This run uses the ASAP7 PDK with modified .lib files. The gates' delay, capacitance and power values were changed, so the results differ from those of the original ASAP7. The other PDK files (.lef, .gds, wire RC) are unchanged.

[src/rtl/msk_reg_pipe.sv]
// Masked register pipeline: DEPTH handshaked stages carrying W*d-share words.
// Shares are only ever moved as whole words between registers, never combined.
module msk_reg_pipe #(
  parameter int d     = 2,
  parameter int W     = 8,
  parameter int DEPTH = 4
) (
  input  logic                           clk,
  input  logic                           rst,
  input  logic                           clear,
  input  logic                           in_valid,
  output logic                           in_ready,
  input  logic [W*d-1:0]                 in,
  output logic                           out_valid,
  input  logic                           out_ready,
  output logic [W*d-1:0]                 out,
  output logic [$clog2(DEPTH+1)-1:0]     count
);

  localparam int DW = W * d;
  localparam int CW = $clog2(DEPTH + 1);

  logic [DEPTH-1:0]         valid_q, valid_d;
  logic [DEPTH-1:0][DW-1:0] data_q, data_d;
  logic [CW-1:0]            count_q, count_d;

  logic [DEPTH-1:0] ready;
  logic             xfer_in;
  logic             xfer_out;

  // A stage can take a word if it or any later stage is empty, or the output drains.
  always_comb begin : ready_chain
    logic acc;
    acc   = out_ready;
    ready = '0;
    for (int k = DEPTH - 1; k >= 0; k--) begin
      acc      = acc | ~valid_q[k];
      ready[k] = acc;
    end
  end

  assign in_ready = ready[0] & ~clear & ~rst;
  assign xfer_in  = in_valid & in_ready;
  assign xfer_out = valid_q[DEPTH-1] & out_ready & ~clear;

  always_comb begin
    valid_d = valid_q;
    data_d  = data_q;

    if (clear) begin
      valid_d = '0;
    end else begin
      if (ready[0]) valid_d[0] = xfer_in;
      for (int k = 1; k < DEPTH; k++) begin
        if (ready[k]) valid_d[k] = valid_q[k-1];
      end
    end

    // Data only moves when a valid word actually lands, so idle stages keep their contents.
    if (xfer_in) data_d[0] = in;
    for (int k = 1; k < DEPTH; k++) begin
      if (ready[k] && valid_q[k-1] && !clear) data_d[k] = data_q[k-1];
    end
  end

  always_comb begin
    count_d = count_q;
    if (clear) begin
      count_d = '0;
    end else begin
      case ({xfer_in, xfer_out})
        2'b10:   count_d = count_q + CW'(1);
        2'b01:   count_d = count_q - CW'(1);
        default: count_d = count_q;
      endcase
    end
  end

  always_ff @(posedge clk or posedge rst) begin
    if (rst) begin
      valid_q <= '0;
      data_q  <= '0;
      count_q <= '0;
    end else begin
      valid_q <= valid_d;
      data_q  <= data_d;
      count_q <= count_d;
    end
  end

  assign out_valid = valid_q[DEPTH-1];
  assign out       = data_q[DEPTH-1];
  assign count     = count_q;

endmodule

[config.mk]
export PLATFORM = asap7
export DESIGN_NAME = msk_reg_pipe
export DESIGN_NICKNAME = d
export VERILOG_FILES = /design/src/rtl/msk_reg_pipe.sv
export SDC_FILE = /design/constraint.sdc
export NUM_CORES = 1
export LEC_CHECK = 0
export ABC_AREA = 1
export BUFFER_PORTS_ARGS = -buffer_cell BUFx2_ASAP7_75t_R
export CORE_MARGIN = 1.2
export CORE_UTILIZATION = 60
export CORNER = TC
export CTS_CLUSTER_SIZE = 28
export DETAILED_ROUTE_END_ITERATION = 12
export PLACE_DENSITY = 0.83
export SYNTH_ARGS = -nofsm -noshare
export SYNTH_HDL_FRONTEND = slang
export SYNTH_SLANG_ARGS = --single-unit
export TC_NLDM_LIB_FILES = /design/modified/asap7sc7p5t_AO_RVT_TT_nldm_211120.lib /design/modified/asap7sc7p5t_INVBUF_RVT_TT_nldm_220122.lib /design/modified/asap7sc7p5t_OA_RVT_TT_nldm_211120.lib /design/modified/asap7sc7p5t_SIMPLE_RVT_TT_nldm_211120.lib /design/modified/asap7sc7p5t_SEQ_RVT_TT_nldm_220123.lib
[constraint.sdc]
# times in ps, capacitances in fF
create_clock -name clk -period 1079 [get_ports clk]
set_input_delay 53.95 -clock clk [delete_from_list [all_inputs] [get_ports clk]]
set_output_delay 53.95 -clock clk [all_outputs]
set_load 2 [all_outputs]
[asap7_excerpts/config.mk]
# Some lines of asap7/config.mk
# A value set with ?= is a default, which the design's own settings replace.
export DONT_USE_CELLS          = *x1p*_ASAP7* *xp*_ASAP7*
export DONT_USE_CELLS          += SDF* ICG*
export IO_PLACER_H             ?= M4
export IO_PLACER_V             ?= M5
export MIN_ROUTING_LAYER       ?= M2
export MIN_CLK_ROUTING_LAYER   ?= M4
export MAX_ROUTING_LAYER       ?= M7
[asap7_excerpts/tech.lef]
# Some lines of asap7/lef/asap7_tech_1x_201209.lef
LAYER M2
  TYPE ROUTING ;
  DIRECTION HORIZONTAL ;
  WIDTH 0.018 ;
  PITCH 0.045 0.036 ;
END M2
LAYER M3
  TYPE ROUTING ;
  DIRECTION VERTICAL ;
  PITCH 0.036 ;
  WIDTH 0.018 ;
END M3
LAYER M4
  TYPE ROUTING ;
  DIRECTION HORIZONTAL ;
  PITCH 0.048 ;
  WIDTH 0.024 ;
END M4
LAYER M5
  TYPE ROUTING ;
  DIRECTION VERTICAL ;
  PITCH 0.048 ;
  WIDTH 0.024 ;
END M5
LAYER M6
  TYPE ROUTING ;
  DIRECTION HORIZONTAL ;
  PITCH 0.064 ;
  WIDTH 0.032 ;
END M6
LAYER M7
  TYPE ROUTING ;
  DIRECTION VERTICAL ;
  PITCH 0.064 ;
  WIDTH 0.032 ;
  TYPE ROUTING ;
  DIRECTION VERTICAL ;
END M7
# Some lines of asap7/lef/asap7sc7p5t_28_R_1x_220121a.lef
SITE asap7sc7p5t
  CLASS CORE ;
  SIZE 0.054 BY 0.270 ;
END asap7sc7p5t
[asap7_excerpts/setRC.tcl]
# Some lines of asap7/setRC.tcl
# Resistance in kohm and capacitance in fF, per um of wire. Final timing uses extracted values instead.
set_layer_rc -layer M2 -resistance 4.62311E-02 -capacitance 1.84542E-01
set_layer_rc -layer M3 -resistance 3.63251E-02 -capacitance 1.53955E-01
set_layer_rc -layer M4 -resistance 2.03083E-02 -capacitance 1.89434E-01
set_layer_rc -layer M5 -resistance 1.93005E-02 -capacitance 1.71593E-01
set_layer_rc -layer M6 -resistance 1.18619E-02 -capacitance 1.76146E-01
set_layer_rc -layer M7 -resistance 1.25311E-02 -capacitance 1.47030E-01
set_wire_rc -signal -resistance 3.23151E-02 -capacitance 1.73323E-01
set_wire_rc -clock -resistance 5.13971E-02 -capacitance 1.44549E-01
[asap7_excerpts/modified/cells.lib]
/* modified .lib (not the original values) */
/* Excerpt of the modified library that the flow read. It holds, for a selection of cell families,
   the type with the most total area after synthesis of the first run. Some cells of the worst setup
   path after synthesis of the first run are included. Delay tables are given for some arcs of that
   path, cut to the rows and columns near its slews and loads. Of an arc's conditions, only those
   that set its delay on the path are kept. The other tables are samples, cut to their first index
   points. Units and nominal conditions, the same in each file, are given once. Other cells,
   attributes and tables are omitted. */
/* /design/modified/asap7sc7p5t_AO_RVT_TT_nldm_211120.lib (modified) */
library (asap7sc7p5t_AO_RVT_TT_nldm_211120) {
  delay_model : table_lookup;
  capacitive_load_unit (1,ff);
  leakage_power_unit : "1pW";
  time_unit : "1ps";
  voltage_unit : "1V";
  input_threshold_pct_fall : 50;
  input_threshold_pct_rise : 50;
  nom_voltage : 0.7;
  output_threshold_pct_fall : 50;
  output_threshold_pct_rise : 50;
  slew_lower_threshold_pct_fall : 10;
  slew_lower_threshold_pct_rise : 10;
  slew_upper_threshold_pct_fall : 90;
  slew_upper_threshold_pct_rise : 90;
  lu_table_template (delay_template_7x7_x1) {
    variable_1 : input_net_transition;
    variable_2 : total_output_net_capacitance;
  }
  power_lut_template (power_template_7x7_x1) {
    variable_1 : input_transition_time;
    variable_2 : total_output_net_capacitance;
  }
  cell (AO21x1_ASAP7_75t_R) {
    area : 0.08748;
    leakage_power () {
      value : 127.4;
    }
    pin (Y) {
      direction : output;
      function : "(A1 * A2) + (B)";
      internal_power () {
        related_pin : "B";
        when : "(!A1 * !A2)";
        rise_power (power_template_7x7_x1) {
          index_1 ("5, 10, 20");
          index_2 ("0.72, 1.44");
          values ( \
            "0.0525574, 0.0546655", \
            "0.0503942, 0.0523832", \
            "0.0482747, 0.049951" \
          );
        }
      }
    }
    pin (A1) {
      direction : input;
      capacitance : 0.422579;
      rise_capacitance : 0.422579;
      fall_capacitance : 0.416084;
    }
    pin (A2) {
      direction : input;
      capacitance : 0.433215;
      rise_capacitance : 0.433215;
      fall_capacitance : 0.432904;
    }
    pin (B) {
      direction : input;
      capacitance : 0.43376;
      rise_capacitance : 0.429028;
      fall_capacitance : 0.43376;
    }
  }
  cell (AOI21x1_ASAP7_75t_R) {
    area : 0.11664;
    pin (Y) {
      direction : output;
      function : "(!A1 * !B) + (!A2 * !B)";
      timing () {
        related_pin : "A2";
        timing_sense : negative_unate;
        timing_type : combinational;
        cell_fall (delay_template_7x7_x1) {
          index_1 ("10, 20, 40");
          index_2 ("2.88, 5.76");
          values ( \
            "16.204, 24.9112", \
            "18.7628, 27.4968", \
            "23.1427, 32.5795" \
          );
        }
      }
    }
    pin (A1) {
      direction : input;
      capacitance : 0.845515;
      rise_capacitance : 0.835111;
      fall_capacitance : 0.845515;
    }
    pin (A2) {
      direction : input;
      capacitance : 0.7321;
      rise_capacitance : 0.7321;
      fall_capacitance : 0.731473;
    }
    pin (B) {
      direction : input;
      capacitance : 0.862121;
      rise_capacitance : 0.862121;
      fall_capacitance : 0.860624;
    }
  }
}
/* /design/modified/asap7sc7p5t_INVBUF_RVT_TT_nldm_220122.lib (modified) */
library (asap7sc7p5t_INVBUF_RVT_TT_nldm_211120) {
  lu_table_template (delay_template_7x7_x1) {
    variable_1 : input_net_transition;
    variable_2 : total_output_net_capacitance;
  }
  power_lut_template (power_template_7x7_x1) {
    variable_1 : input_transition_time;
    variable_2 : total_output_net_capacitance;
  }
  cell (BUFx2_ASAP7_75t_R) {
    area : 0.0729;
    leakage_power () {
      value : 72.3058;
    }
    pin (Y) {
      direction : output;
      function : "A";
      internal_power () {
        related_pin : "A";
        rise_power (power_template_7x7_x1) {
          index_1 ("5, 10, 20");
          index_2 ("1.44, 2.88, 5.76");
          values ( \
            "0.0938482, 0.0983362, 0.102389", \
            "0.0918799, 0.0959953, 0.100585", \
            "0.0877829, 0.09041, 0.0933568" \
          );
        }
      }
    }
    pin (A) {
      direction : input;
      capacitance : 0.454137;
      rise_capacitance : 0.454137;
      fall_capacitance : 0.454095;
    }
  }
  cell (BUFx6f_ASAP7_75t_R) {
    area : 0.1458;
    pin (Y) {
      direction : output;
      function : "A";
      timing () {
        related_pin : "A";
        timing_sense : positive_unate;
        timing_type : combinational;
        cell_rise (delay_template_7x7_x1) {
          index_1 ("10, 20, 40, 80");
          index_2 ("2.88, 5.76");
          values ( \
            "17.0767, 19.5899", \
            "20.5145, 23.0175", \
            "25.6987, 28.2783", \
            "32.7676, 35.4683" \
          );
        }
      }
    }
    pin (A) {
      direction : input;
      capacitance : 1.02244;
      rise_capacitance : 1.02144;
      fall_capacitance : 1.02244;
    }
  }
  cell (INVx1_ASAP7_75t_R) {
    area : 0.04374;
    leakage_power () {
      value : 52.182;
    }
    pin (Y) {
      direction : output;
      function : "!A";
      timing () {
        related_pin : "A";
        timing_sense : negative_unate;
        timing_type : combinational;
        cell_rise (delay_template_7x7_x1) {
          index_1 ("5, 10, 20");
          index_2 ("23.04, 46.08");
          values ( \
            "82.7241, 161.682", \
            "84.1934, 163.148", \
            "87.4402, 166.301" \
          );
        }
      }
    }
    pin (A) {
      direction : input;
      capacitance : 0.483544;
      rise_capacitance : 0.483544;
      fall_capacitance : 0.483325;
    }
  }
}
/* /design/modified/asap7sc7p5t_OA_RVT_TT_nldm_211120.lib (modified) */
library (asap7sc7p5t_OA_RVT_TT_nldm_211120) {
  lu_table_template (delay_template_7x7_x1) {
    variable_1 : input_net_transition;
    variable_2 : total_output_net_capacitance;
  }
  cell (OA21x2_ASAP7_75t_R) {
    area : 0.10206;
    leakage_power () {
      value : 94.2457;
    }
    pin (Y) {
      direction : output;
      function : "(A1 * B) + (A2 * B)";
      timing () {
        related_pin : "A1";
        timing_sense : positive_unate;
        timing_type : combinational;
        cell_rise (delay_template_7x7_x1) {
          index_1 ("5, 10");
          index_2 ("1.44, 2.88");
          values ( \
            "30.5006, 35.8334", \
            "32.6998, 38.029" \
          );
        }
      }
    }
    pin (A1) {
      direction : input;
      capacitance : 0.549137;
      rise_capacitance : 0.541674;
      fall_capacitance : 0.549137;
    }
    pin (A2) {
      direction : input;
      capacitance : 0.579042;
      rise_capacitance : 0.578085;
      fall_capacitance : 0.579042;
    }
    pin (B) {
      direction : input;
      capacitance : 0.566927;
      rise_capacitance : 0.566927;
      fall_capacitance : 0.55946;
    }
  }
}
/* /design/modified/asap7sc7p5t_SIMPLE_RVT_TT_nldm_211120.lib (modified) */
library (asap7sc7p5t_SIMPLE_RVT_TT_nldm_211120) {
  lu_table_template (delay_template_7x7_x1) {
    variable_1 : input_net_transition;
    variable_2 : total_output_net_capacitance;
  }
  cell (AND2x2_ASAP7_75t_R) {
    area : 0.08748;
    leakage_power () {
      value : 160.271;
    }
    pin (Y) {
      direction : output;
      function : "(A * B)";
      timing () {
        related_pin : "A";
        timing_sense : positive_unate;
        timing_type : combinational;
        cell_rise (delay_template_7x7_x1) {
          index_1 ("5, 10");
          index_2 ("1.44, 2.88");
          values ( \
            "15.3048, 18.127", \
            "16.2589, 19.0726" \
          );
        }
      }
    }
    pin (A) {
      direction : input;
      capacitance : 0.381828;
      rise_capacitance : 0.381828;
      fall_capacitance : 0.371381;
    }
    pin (B) {
      direction : input;
      capacitance : 0.415794;
      rise_capacitance : 0.41556;
      fall_capacitance : 0.415794;
    }
  }
  cell (FAx1_ASAP7_75t_R) {
    area : 0.20412;
    leakage_power () {
      value : 112.46;
    }
    pin (CON) {
      direction : output;
      function : "(!A * !B) + (!A * !CI) + (!B * !CI)";
      timing () {
        related_pin : "CI";
        timing_sense : negative_unate;
        timing_type : combinational;
        when : "(!A * B)";
        cell_rise (delay_template_7x7_x1) {
          index_1 ("20, 40, 80");
          index_2 ("0.72, 1.44");
          values ( \
            "30.7101, 38.5471", \
            "39.212, 47.3266", \
            "51.1264, 62.0579" \
          );
        }
      }
    }
    pin (SN) {
      direction : output;
      function : "(A * B * !CI) + (A * !B * CI) + (!A * B * CI) + (!A * !B * !CI)";
    }
    pin (A) {
      direction : input;
      capacitance : 1.38849;
      rise_capacitance : 1.3857;
      fall_capacitance : 1.38849;
    }
    pin (B) {
      direction : input;
      capacitance : 1.5175;
      rise_capacitance : 1.51685;
      fall_capacitance : 1.5175;
    }
    pin (CI) {
      direction : input;
      capacitance : 1.13579;
      rise_capacitance : 1.13415;
      fall_capacitance : 1.13579;
    }
  }
  cell (NAND2x2_ASAP7_75t_R) {
    area : 0.1458;
    leakage_power () {
      value : 156.925;
    }
    pin (Y) {
      direction : output;
      function : "(!A) + (!B)";
      timing () {
        related_pin : "B";
        timing_sense : negative_unate;
        timing_type : combinational;
        cell_fall (delay_template_7x7_x1) {
          index_1 ("10, 20");
          index_2 ("1.44, 2.88");
          values ( \
            "10.3502, 13.0865", \
            "12.9584, 16.5932" \
          );
        }
      }
    }
    pin (A) {
      direction : input;
      capacitance : 1.26855;
      rise_capacitance : 1.26855;
      fall_capacitance : 1.21938;
    }
    pin (B) {
      direction : input;
      capacitance : 1.34608;
      rise_capacitance : 1.34517;
      fall_capacitance : 1.34608;
    }
  }
  cell (NOR2x1_ASAP7_75t_R) {
    area : 0.08748;
    leakage_power () {
      value : 62.3677;
    }
    pin (Y) {
      direction : output;
      function : "(!A * !B)";
      timing () {
        related_pin : "A";
        timing_sense : negative_unate;
        timing_type : combinational;
        cell_rise (delay_template_7x7_x1) {
          index_1 ("5, 10, 20");
          index_2 ("0.72, 1.44, 2.88");
          values ( \
            "11.0154, 14.3454, 20.9054", \
            "12.8, 16.1562, 22.7504", \
            "15.6334, 19.3681, 25.9976" \
          );
        }
      }
    }
    pin (A) {
      direction : input;
      capacitance : 1.01137;
      rise_capacitance : 0.97338;
      fall_capacitance : 1.01137;
    }
    pin (B) {
      direction : input;
      capacitance : 1.02735;
      rise_capacitance : 1.02735;
      fall_capacitance : 1.02486;
    }
  }
  cell (OR3x1_ASAP7_75t_R) {
    area : 0.08748;
    leakage_power () {
      value : 92.8593;
    }
    pin (Y) {
      direction : output;
      function : "(A) + (B) + (C)";
      timing () {
        related_pin : "A";
        timing_sense : positive_unate;
        timing_type : combinational;
        cell_rise (delay_template_7x7_x1) {
          index_1 ("5, 10");
          index_2 ("0.72, 1.44, 2.88");
          values ( \
            "12.9056, 15.874, 21.5153", \
            "14.531, 17.4939, 23.144" \
          );
        }
      }
    }
    pin (A) {
      direction : input;
      capacitance : 0.579679;
      rise_capacitance : 0.579679;
      fall_capacitance : 0.577624;
    }
    pin (B) {
      direction : input;
      capacitance : 0.542001;
      rise_capacitance : 0.530908;
      fall_capacitance : 0.542001;
    }
    pin (C) {
      direction : input;
      capacitance : 0.542281;
      rise_capacitance : 0.530154;
      fall_capacitance : 0.542281;
    }
  }
  cell (TIEHIx1_ASAP7_75t_R) {
    area : 0.04374;
    leakage_power () {
      value : 0.710235;
    }
    pin (H) {
      direction : output;
      function : "1";
    }
  }
  cell (XOR2x2_ASAP7_75t_R) {
    area : 0.16038;
    leakage_power () {
      value : 148.363;
    }
    pin (Y) {
      direction : output;
      function : "(A * !B) + (!A * B)";
      timing () {
        related_pin : "B";
        timing_sense : negative_unate;
        timing_type : combinational;
        when : "A";
        cell_rise (delay_template_7x7_x1) {
          index_1 ("5, 10");
          index_2 ("1.44, 2.88");
          values ( \
            "26.3529, 29.4231", \
            "27.7627, 30.8331" \
          );
        }
        cell_fall (delay_template_7x7_x1) {
          index_1 ("20, 40, 80");
          index_2 ("1.44, 2.88");
          values ( \
            "24.2226, 26.645", \
            "26.9188, 29.3414", \
            "30.6026, 33.0488" \
          );
        }
      }
    }
    pin (A) {
      direction : input;
      capacitance : 0.884004;
      rise_capacitance : 0.805581;
      fall_capacitance : 0.884004;
    }
    pin (B) {
      direction : input;
      capacitance : 0.93315;
      rise_capacitance : 0.93315;
      fall_capacitance : 0.925764;
    }
  }
}
/* /design/modified/asap7sc7p5t_SEQ_RVT_TT_nldm_220123.lib (modified) */
library (asap7sc7p5t_SEQ_RVT_TT_nldm_220123) {
  lu_table_template (delay_template_7x7) {
    variable_1 : input_net_transition;
    variable_2 : total_output_net_capacitance;
  }
  power_lut_template (passive_power_template_7x1) {
    variable_1 : input_transition_time;
  }
  cell (DFFASRHQNx1_ASAP7_75t_R) {
    area : 0.37908;
    leakage_power () {
      value : 285.669;
    }
    pin (QN) {
      direction : output;
      function : "IQN";
      timing () {
        related_pin : "CLK";
        timing_sense : non_unate;
        timing_type : rising_edge;
        cell_rise (delay_template_7x7) {
          index_1 ("5, 10, 20");
          index_2 ("0.72, 1.44");
          values ( \
            "67.1847, 73.9791", \
            "69.444, 76.2362", \
            "73.8396, 80.6545" \
          );
        }
      }
    }
    pin (CLK) {
      direction : input;
      capacitance : 0.393464;
      rise_capacitance : 0.393464;
      fall_capacitance : 0.391932;
      internal_power () {
        when : "(!D * !RESETN * !SETN * !QN)";
        rise_power (passive_power_template_7x1) {
          index_1 ("5, 10");
          values ( \
            "0.154868, 0.153183" \
          );
        }
      }
    }
    pin (D) {
      direction : input;
      capacitance : 0.477427;
      rise_capacitance : 0.477427;
      fall_capacitance : 0.474942;
    }
    pin (RESETN) {
      direction : input;
      capacitance : 0.628821;
      rise_capacitance : 0.628821;
      fall_capacitance : 0.626725;
    }
    pin (SETN) {
      direction : input;
      capacitance : 0.917532;
      rise_capacitance : 0.915654;
      fall_capacitance : 0.917532;
    }
    ff (IQN,IQNN) {
      clear : "!SETN";
      clocked_on : "CLK";
      next_state : "!D";
      preset : "!RESETN";
    }
  }
}
The following results are with the modified .lib, not the original.
======== Cells and area after synthesis of the first run, for the excerpt's cell types ========
instances and area
  cell                          number  area of all instances (um^2)
  DFFASRHQNx1                   71      26.915
  BUFx2                         90      6.561
  AO21x1                        65      5.686
  AND2x2                        50      4.374
  INVx1                         83      3.630
  AOI21x1                       6       0.700
  NAND2x2                       3       0.437
  XOR2x2                        2       0.321
  FAx1                          1       0.204
  NOR2x1                        2       0.175
  OR3x1                         2       0.175
  BUFx6f                        1       0.146
  OA21x2                        1       0.102
  TIEHIx1                       1       0.044
  types not in the excerpt (7)  30      2.770
  total                         408     52.240

======== Cell delays on the worst setup path before layout of the first run ========
Ideal clock, no wire load.
start of the path
  path kind ............................... input to register
  arrival at the input port ............... 54.0 ps
arcs
  cell     pins       edge in and out  input transition (ps)  fanout  load (fF)  arc delay (ps)
  INVx1    A -> Y     fall -> rise     0.0                    72      45.30      157.5
  NAND2x1  B -> Y     rise -> fall     344.4                  1       0.86       30.0
  AOI21x1  B -> Y     fall -> rise     62.2                   2       1.44       28.8
  BUFx6f   A -> Y     rise -> rise     33.7                   10      5.38       26.3
  AOI21x1  A2 -> Y    rise -> fall     13.5                   3       3.40       18.7
  FAx1     CI -> CON  fall -> rise     31.1                   1       0.93       37.8
  XOR2x2   B -> Y     rise -> fall     54.9                   1       0.93       27.4
  XOR2x2   B -> Y     fall -> rise     8.6                    1       1.35       27.2
  NAND2x2  B -> Y     rise -> fall     10.3                   1       1.22       10.0
  NAND2x2  A -> Y     fall -> rise     11.5                   1       0.48       13.2
end of the path
  arrival ................................. 430.8 ps
  required time ........................... 1050.6 ps
  setup slack ............................. 619.8 ps

The following results are with the modified .lib, not the original.
==> out/qor.txt, run 1 <==
Synth Warn # = 1
Fin. Hold Viols = 0
Placed Instance Area = 53.6 um^2
io pins = 42
critical path's top delay family = compound AO/OA/AOI/OAI gates
placer's final routability congestion estimate = 0.535
Die Height = 11.7 um
number of DRC markers in iteration 0 = 55
grt ovf = 0
# diodes = 0
M3 WL = 327 um
Critical-path top delay cell = BUFx3
synthesized area per cell = 0.128 um^2
cells after synthesis = 408
Setup Skew = 5.73 ps
Via density = 5.46
Tightest Pin Transition = 188 ps
post-CTS setup buffer count = 0
routed wire length = 682 um
WL M2 = 255 um
DR WL/cell = 1.33 um
setup_tns = 0 ps
Final #Nets = 461
Synth Register Bits = 71
Design Area, Final = 55.0 um^2
TritonCTS clock tree = done
share of cells above drive strength 1 = 26.2%
Critical Path End Type = flip-flop
wire length on M4 = 73 um
hpwl dp = 533 um
critical setup path kind = input pin to flip-flop
PD cells = 1920 nW/um^2
die width = 11.7 um
Worst-path clk slew = 31 ps
IO Port Bufs = 41
drt drc = 0
Final period util = 36.7%
post_cts resized = 0
Starting Density = 61.3%
die area = 138 um^2
max_cap viols = 0
CP required = 1116 ps
Fmax achieved = 2.53 GHz
CP max FO = 72
critical-path cell list = BUFx2 > INVx2 > BUFx3 > NAND2x1 > AOI21x1 > AOI21x1 > FAx1 > XOR2x2 > XOR2x2 > NAND2x2 > NAND2x2
Clock Latency Late Sink = 62 ps
Root Driver = BUFx2
largest net degree at the start of global routing = 73
CP Launch Type = input pin
min Tclk post-route = 395 ps
highest cell delay on the worst timing path = 82 ps
global-route wire length before repair = 1160 um
leakage power total = 35.3 nW
maximum clock path buffer count = 2
hold buffer count at CTS = 0
synthesized area = 52.2 um^2
status = finished, final reports clean
sequential share of the synthesized area = 51.5%
pins over their slew limit = 0
area growth from synthesis to layout = 5.25%
Post-DRT Antenna Nets = 0
worst vdd ir = 0.522 mV
Inserted Clock Buffers = 9
RSZ-0062 raised after global routing = false
H-tree Lvls = 3
gr usage total = 6.56%
CP Buf/Inv Count = 3
CP arrival = 433 ps
Slew HR = 41.3%
Hold WC Path Type = input pin to flip-flop
# setup viols final = 0
vias in the first global route = 2,674
number of core rows = 34
First-pass DRT Iterations = 2
core area = 85.3 um^2
DR vias = 2,789
clk sinks = 71
number of distinct library cells after synthesis = 21
## path summary, 6_finish.rpt
path / from / endpoint / slack, ps / depth (start not counted)
max: rst / count[2]$_DFFE_PP0P_ / 684 / 11
min reg2reg: data_q[43]$_DFFE_PP0P_ / out[11]$_DFFE_PP0P_ / 72 / 2
max reg2reg: valid_q[3]$_DFFE_PP0P_ / count[2]$_DFFE_PP0P_ / 706 / 9
max in group asynchronous: rst / data_q[8]$_DFFE_PP0P_ / 998 / 3
min: in[15] / data_q[15]$_DFFE_PP0P_ / 10 / 3
min in group asynchronous: rst / out[13]$_DFFE_PP0P_ / 28 / 3
## worst register-to-register path: stages, from the launching register on
cell and delay, ps:
DFFASRHQNx1 105, INVx4 13, AND4x1 27, AOI21x1 44, AOI21x1 43, FAx1 39, XOR2x2 29, XOR2x2 27
NAND2x2 10, NAND2x2 14
## layout by cell type, fill, tap and decap left out, types with 2 or more instances in the layout
master,Yosys,final
NAND3x1,2,2
NAND2x2,3,3
NOR2x1,2,2
TIEHIx1,1,71
BUFx2,90,53
BUFx8,0,3
DFFASRHQNx1,71,71
NAND2x1,3,3
AOI21x1,6,6
OR3x1,2,2
XOR2x2,2,2
AND2x2,50,50
INVx1,83,82
AND3x1,21,21
AO21x1,65,65
## registers in the layout, indices dropped and copies added (netlist names)
name and cells:
data_q 48, out 16, count 3, valid_q 4
## cell type report
class                   count  area [um^2]
multi-input cells         159         14.7
well taps                  68         1.98
fillers                   470         30.3
tie cells                  71         3.11
repair buffers             42         3.08
clock buffers              15         1.40
inverters                  85         3.81
flip-flops and latches     71         26.9
## cell families (layout without fill, tap and decap cells)
logic type,count (synthesis),count (layout),synth area share [%]
and+or+nand+nor,84,84,14.7
buffers and inverters,177,142,20.3
other,1,71,0.0837
AOI/OAI and AO/OA,72,72,12.4
adders and majority gates,1,1,0.391
DFF,71,71,51.5
xor gates and xnor gates,2,2,0.614
## cells in the mapped netlist
library cell	number	area share, %
AND4x1	1	0.20
AOI21x1	6	1.3
NAND3x1	2	0.61
OA21x2	1	0.20
NAND2x1	3	0.50
BUFx6f	1	0.28
TIEHIx1	1	0.084
FAx1	1	0.39
NOR2x1	2	0.33
NAND2x2	3	0.84
BUFx3	1	0.17
OR3x1	2	0.33
AND3x1	21	3.5
INVx4	1	0.17
INVx3	1	0.14
XOR2x2	2	0.61
AO21x1	65	11
DFFASRHQNx1	71	52
AND2x2	50	8.4
BUFx2	90	13
INVx1	83	6.9
## power breakdown
group | switching (mW) | leakage, nW | total (mW) | internal, mW
registers | 0.00309 | 10.9 | 0.0459 | 0.0428
clock network | 0.0214 | 0.813 | 0.0323 | 0.0109
logic | 0.0177 | 23.6 | 0.0271 | 0.00944
## per-stage QoR
step	hold slack, ps	power [mW]	instances	util, %	setup slack (ps)
after detailed placement	80.2	0.0742	496	62.8	618
after CTS	9.05	0.106	511	64.5	687
after global routing	3.45	0.111	511	64.5	659
after floorplan	67.5	0.0770	478	-	620
final	9.98	0.105	511	64.5	684
after global placement	79.9	0.0733	496	62.8	630
## per-layer routing
layer / vias up / part of all wire [%] / track usage (%)
M1: 1136 / - / -
M2: 1482 / 37 / 14.1
M3: 144 / 48 / 12.9
M4: 27 / 11 / 2.72
M5: 0 / 3.8 / 2.57
M6: 0 / 0 / 0
M7: - / 0 / 0
Power figures use the tool's default switching activity.
==> run 2, diff against run 1 <==
--- a/config.mk
+++ b/config.mk
@@ -8,11 +8,11 @@
 export ABC_AREA = 1
 export BUFFER_PORTS_ARGS = -buffer_cell BUFx2_ASAP7_75t_R
 export CORE_MARGIN = 1.2
-export CORE_UTILIZATION = 60
+export CORE_UTILIZATION = 59
 export CORNER = TC
 export CTS_CLUSTER_SIZE = 28
 export DETAILED_ROUTE_END_ITERATION = 12
-export PLACE_DENSITY = 0.83
+export PLACE_DENSITY = 0.81
 export SYNTH_ARGS = -nofsm -noshare
 export SYNTH_HDL_FRONTEND = slang
 export SYNTH_SLANG_ARGS = --single-unit
==> constraint.sdc (replaced) <==
# times in ps, capacitances in fF
create_clock -name clk -period 400 [get_ports clk]
set_input_delay 20 -clock clk [delete_from_list [all_inputs] [get_ports clk]]
set_output_delay 20 -clock clk [all_outputs]
set_load 2 [all_outputs]
The following results are with the modified .lib, not the original.
==> run 2 against run 1 <==
Clock power grew to 2.8 times the previous value. Sequential share of layout area is 3.0 points lower. Largest power group unchanged. Hold slack worse by 5.0 ps. First-iteration DRC count is 53% higher. Critical endpoint is now count[1]$_DFFE_PP0P_. Via count is 7.9% higher.
==> out/qor.txt, run 2 (same netlist as run 1, synthesis figures left out) <==
CP arrival = 363 ps
Fmax achieved = 3.13 GHz
io pins = 42
grt ovf = 0
most frequent cells in the layout = BUFx2 (98), INVx1 (82), DFFASRHQNx1 (71), TIEHIx1 (71), AO21x1 (65)
IO Port Bufs = 41
Starting Density = 60.9%
DR vias = 3,010
Placed Instance Area = 53.7 um^2
vias in the first global route = 2,866
pins over their slew limit = 0
drt drc = 0
gr usage total = 6.98%
H-tree Lvls = 3
Final period util = 80.0%
critical setup path kind = flip-flop to flip-flop
Fin. Hold Viols = 0
post_cts resized = 0
DR WL/cell = 1.30 um
Slew HR = 34.5%
First-pass DRT Iterations = 4
Die Height = 11.8 um
CP max FO = 3
min Tclk post-route = 320 ps
Critical Path End Type = flip-flop
placer's final routability congestion estimate = 0.531
register name with the most flops = data_q
die area = 139 um^2
critical-path cell list = INVx4 > AND4x1 > AOI21x1 > AOI21x1 > FAx1 > AOI21x1 > AOI21x1 > INVx1
worst vdd ir = 1.25 mV
highest cell delay on the worst timing path = 103 ps
Worst-path clk slew = 30 ps
FF-to-FF Start = valid_q[3]$_DFFE_PP0P_
Largest register FFs = 48
Setup Skew = 5.60 ps
maximum clock path buffer count = 2
Root Driver = BUFx2
critical path's top delay family = flip-flops
TritonCTS clock tree = done
Hold WC Path Type = input pin to asynchronous set/reset pin
number of DRC markers in iteration 0 = 84
max_cap viols = 0
Post-DRT Antenna Nets = 0
status = finished, final reports clean
PD cells = 5010 nW/um^2
Design Area, Final = 58.5 um^2
routed wire length = 726 um
setup_tns = 0 ps
flop-to-flop setup slack = 80 ps
number of core rows = 34
leakage power total = 37.4 nW
Reg2Reg Depth = 8
worst r2r dst = count[1]$_DFFE_PP0P_
commonest non-fill, non-tap cell in the layout = BUFx2
Via density = 5.38
Tightest Pin Transition = 210 ps
CP Launch Type = flip-flop
RSZ-0062 raised after global routing = false
clk sinks = 71
die width = 11.8 um
CP Buf/Inv Count = 2
hpwl dp = 526 um
share of cells above drive strength 1 = 33.4%
Hold WS = 5.01 ps
most used cell, CP = AOI21x1
# setup viols final = 0
core area = 85.8 um^2
# diodes = 0
CP required = 443 ps
global-route wire length before repair = 1250 um
Final #Nets = 508
largest net degree at the start of global routing = 72
area growth from synthesis to layout = 12.0%
Clock Latency Late Sink = 62 ps
Critical-path top delay cell = DFFASRHQNx1
Inserted Clock Buffers = 9
## run 2: cell count changes in the layout (fill, tap and decap cells not counted), sizes merged
cell | previous run | this run
BUF | 57 | 103
INV | 85 | 87
## run 2: routing by layer
metal,routed length (um),global-route usage (%)
M3,350,13.9
M7,0,0
M4,88,2.78
M5,22,2.45
M2,265,15.3
M6,0,0
## run 2: layout make-up
class,count,area [um^2]
Tap cell,68,1.98
Tie cell,71,3.11
Sequential cell,71,26.9
Fill cell,440,27.2
Timing Repair Buffer,89,6.52
Inverter,85,3.81
Multi-Input combinational cell,159,14.7
Clock buffer,14,1.36
Clock inverter,2,0.146
## run 2: how the worst max path moves through the flow
stage          slack (ps)                   start  cells past startpoint                    to
5_1_grt                66  valid_q[3]$_DFFE_PP0P_                      4    out[6]$_DFFE_PP0P_
3_5_place_dp           85  valid_q[3]$_DFFE_PP0P_                      9  count[2]$_DFFE_PP0P_
4_1_cts                81  valid_q[3]$_DFFE_PP0P_                      4    out[5]$_DFFE_PP0P_
6_report               80  valid_q[3]$_DFFE_PP0P_                      8  count[1]$_DFFE_PP0P_
3_3_place_gp           91  valid_q[3]$_DFFE_PP0P_                      9  count[2]$_DFFE_PP0P_
2_1_floorplan          62                     rst                     10  count[2]$_DFFE_PP0P_
## run 2: what timing repair did
item / in CTS / in global routing
setup buffers: 0 / 0
hold endpoints to repair: 21 / 12
hold buffers: 44 / 2
## run 2: tightest hold or removal path, cell delays in order
cell,delay [ps]
BUFx2,15
BUFx2,18
INVx2,7
BUFx3,64
## run 2: metrics by stage
stage / instances / worst slack, ps / utilization (%) / power, mW
2_1_floorplan: 478 / 61.7 / - / 0.207
3_3_place_gp: 497 / 91.3 / 62.6 / 0.198
3_5_place_dp: 497 / 84.9 / 62.6 / 0.200
4_1_cts: 557 / 80.6 / 68.1 / 0.294
5_1_grt: 559 / 66.5 / 68.2 / 0.311
6_report: 559 / 80.2 / 68.2 / 0.293
## run 2: where the power goes
part | internal, mW | switching (mW)
sequential | 0.115 | 0.00834
combinational | 0.0283 | 0.0495
clock | 0.0306 | 0.0612
total | 0.174 | 0.119
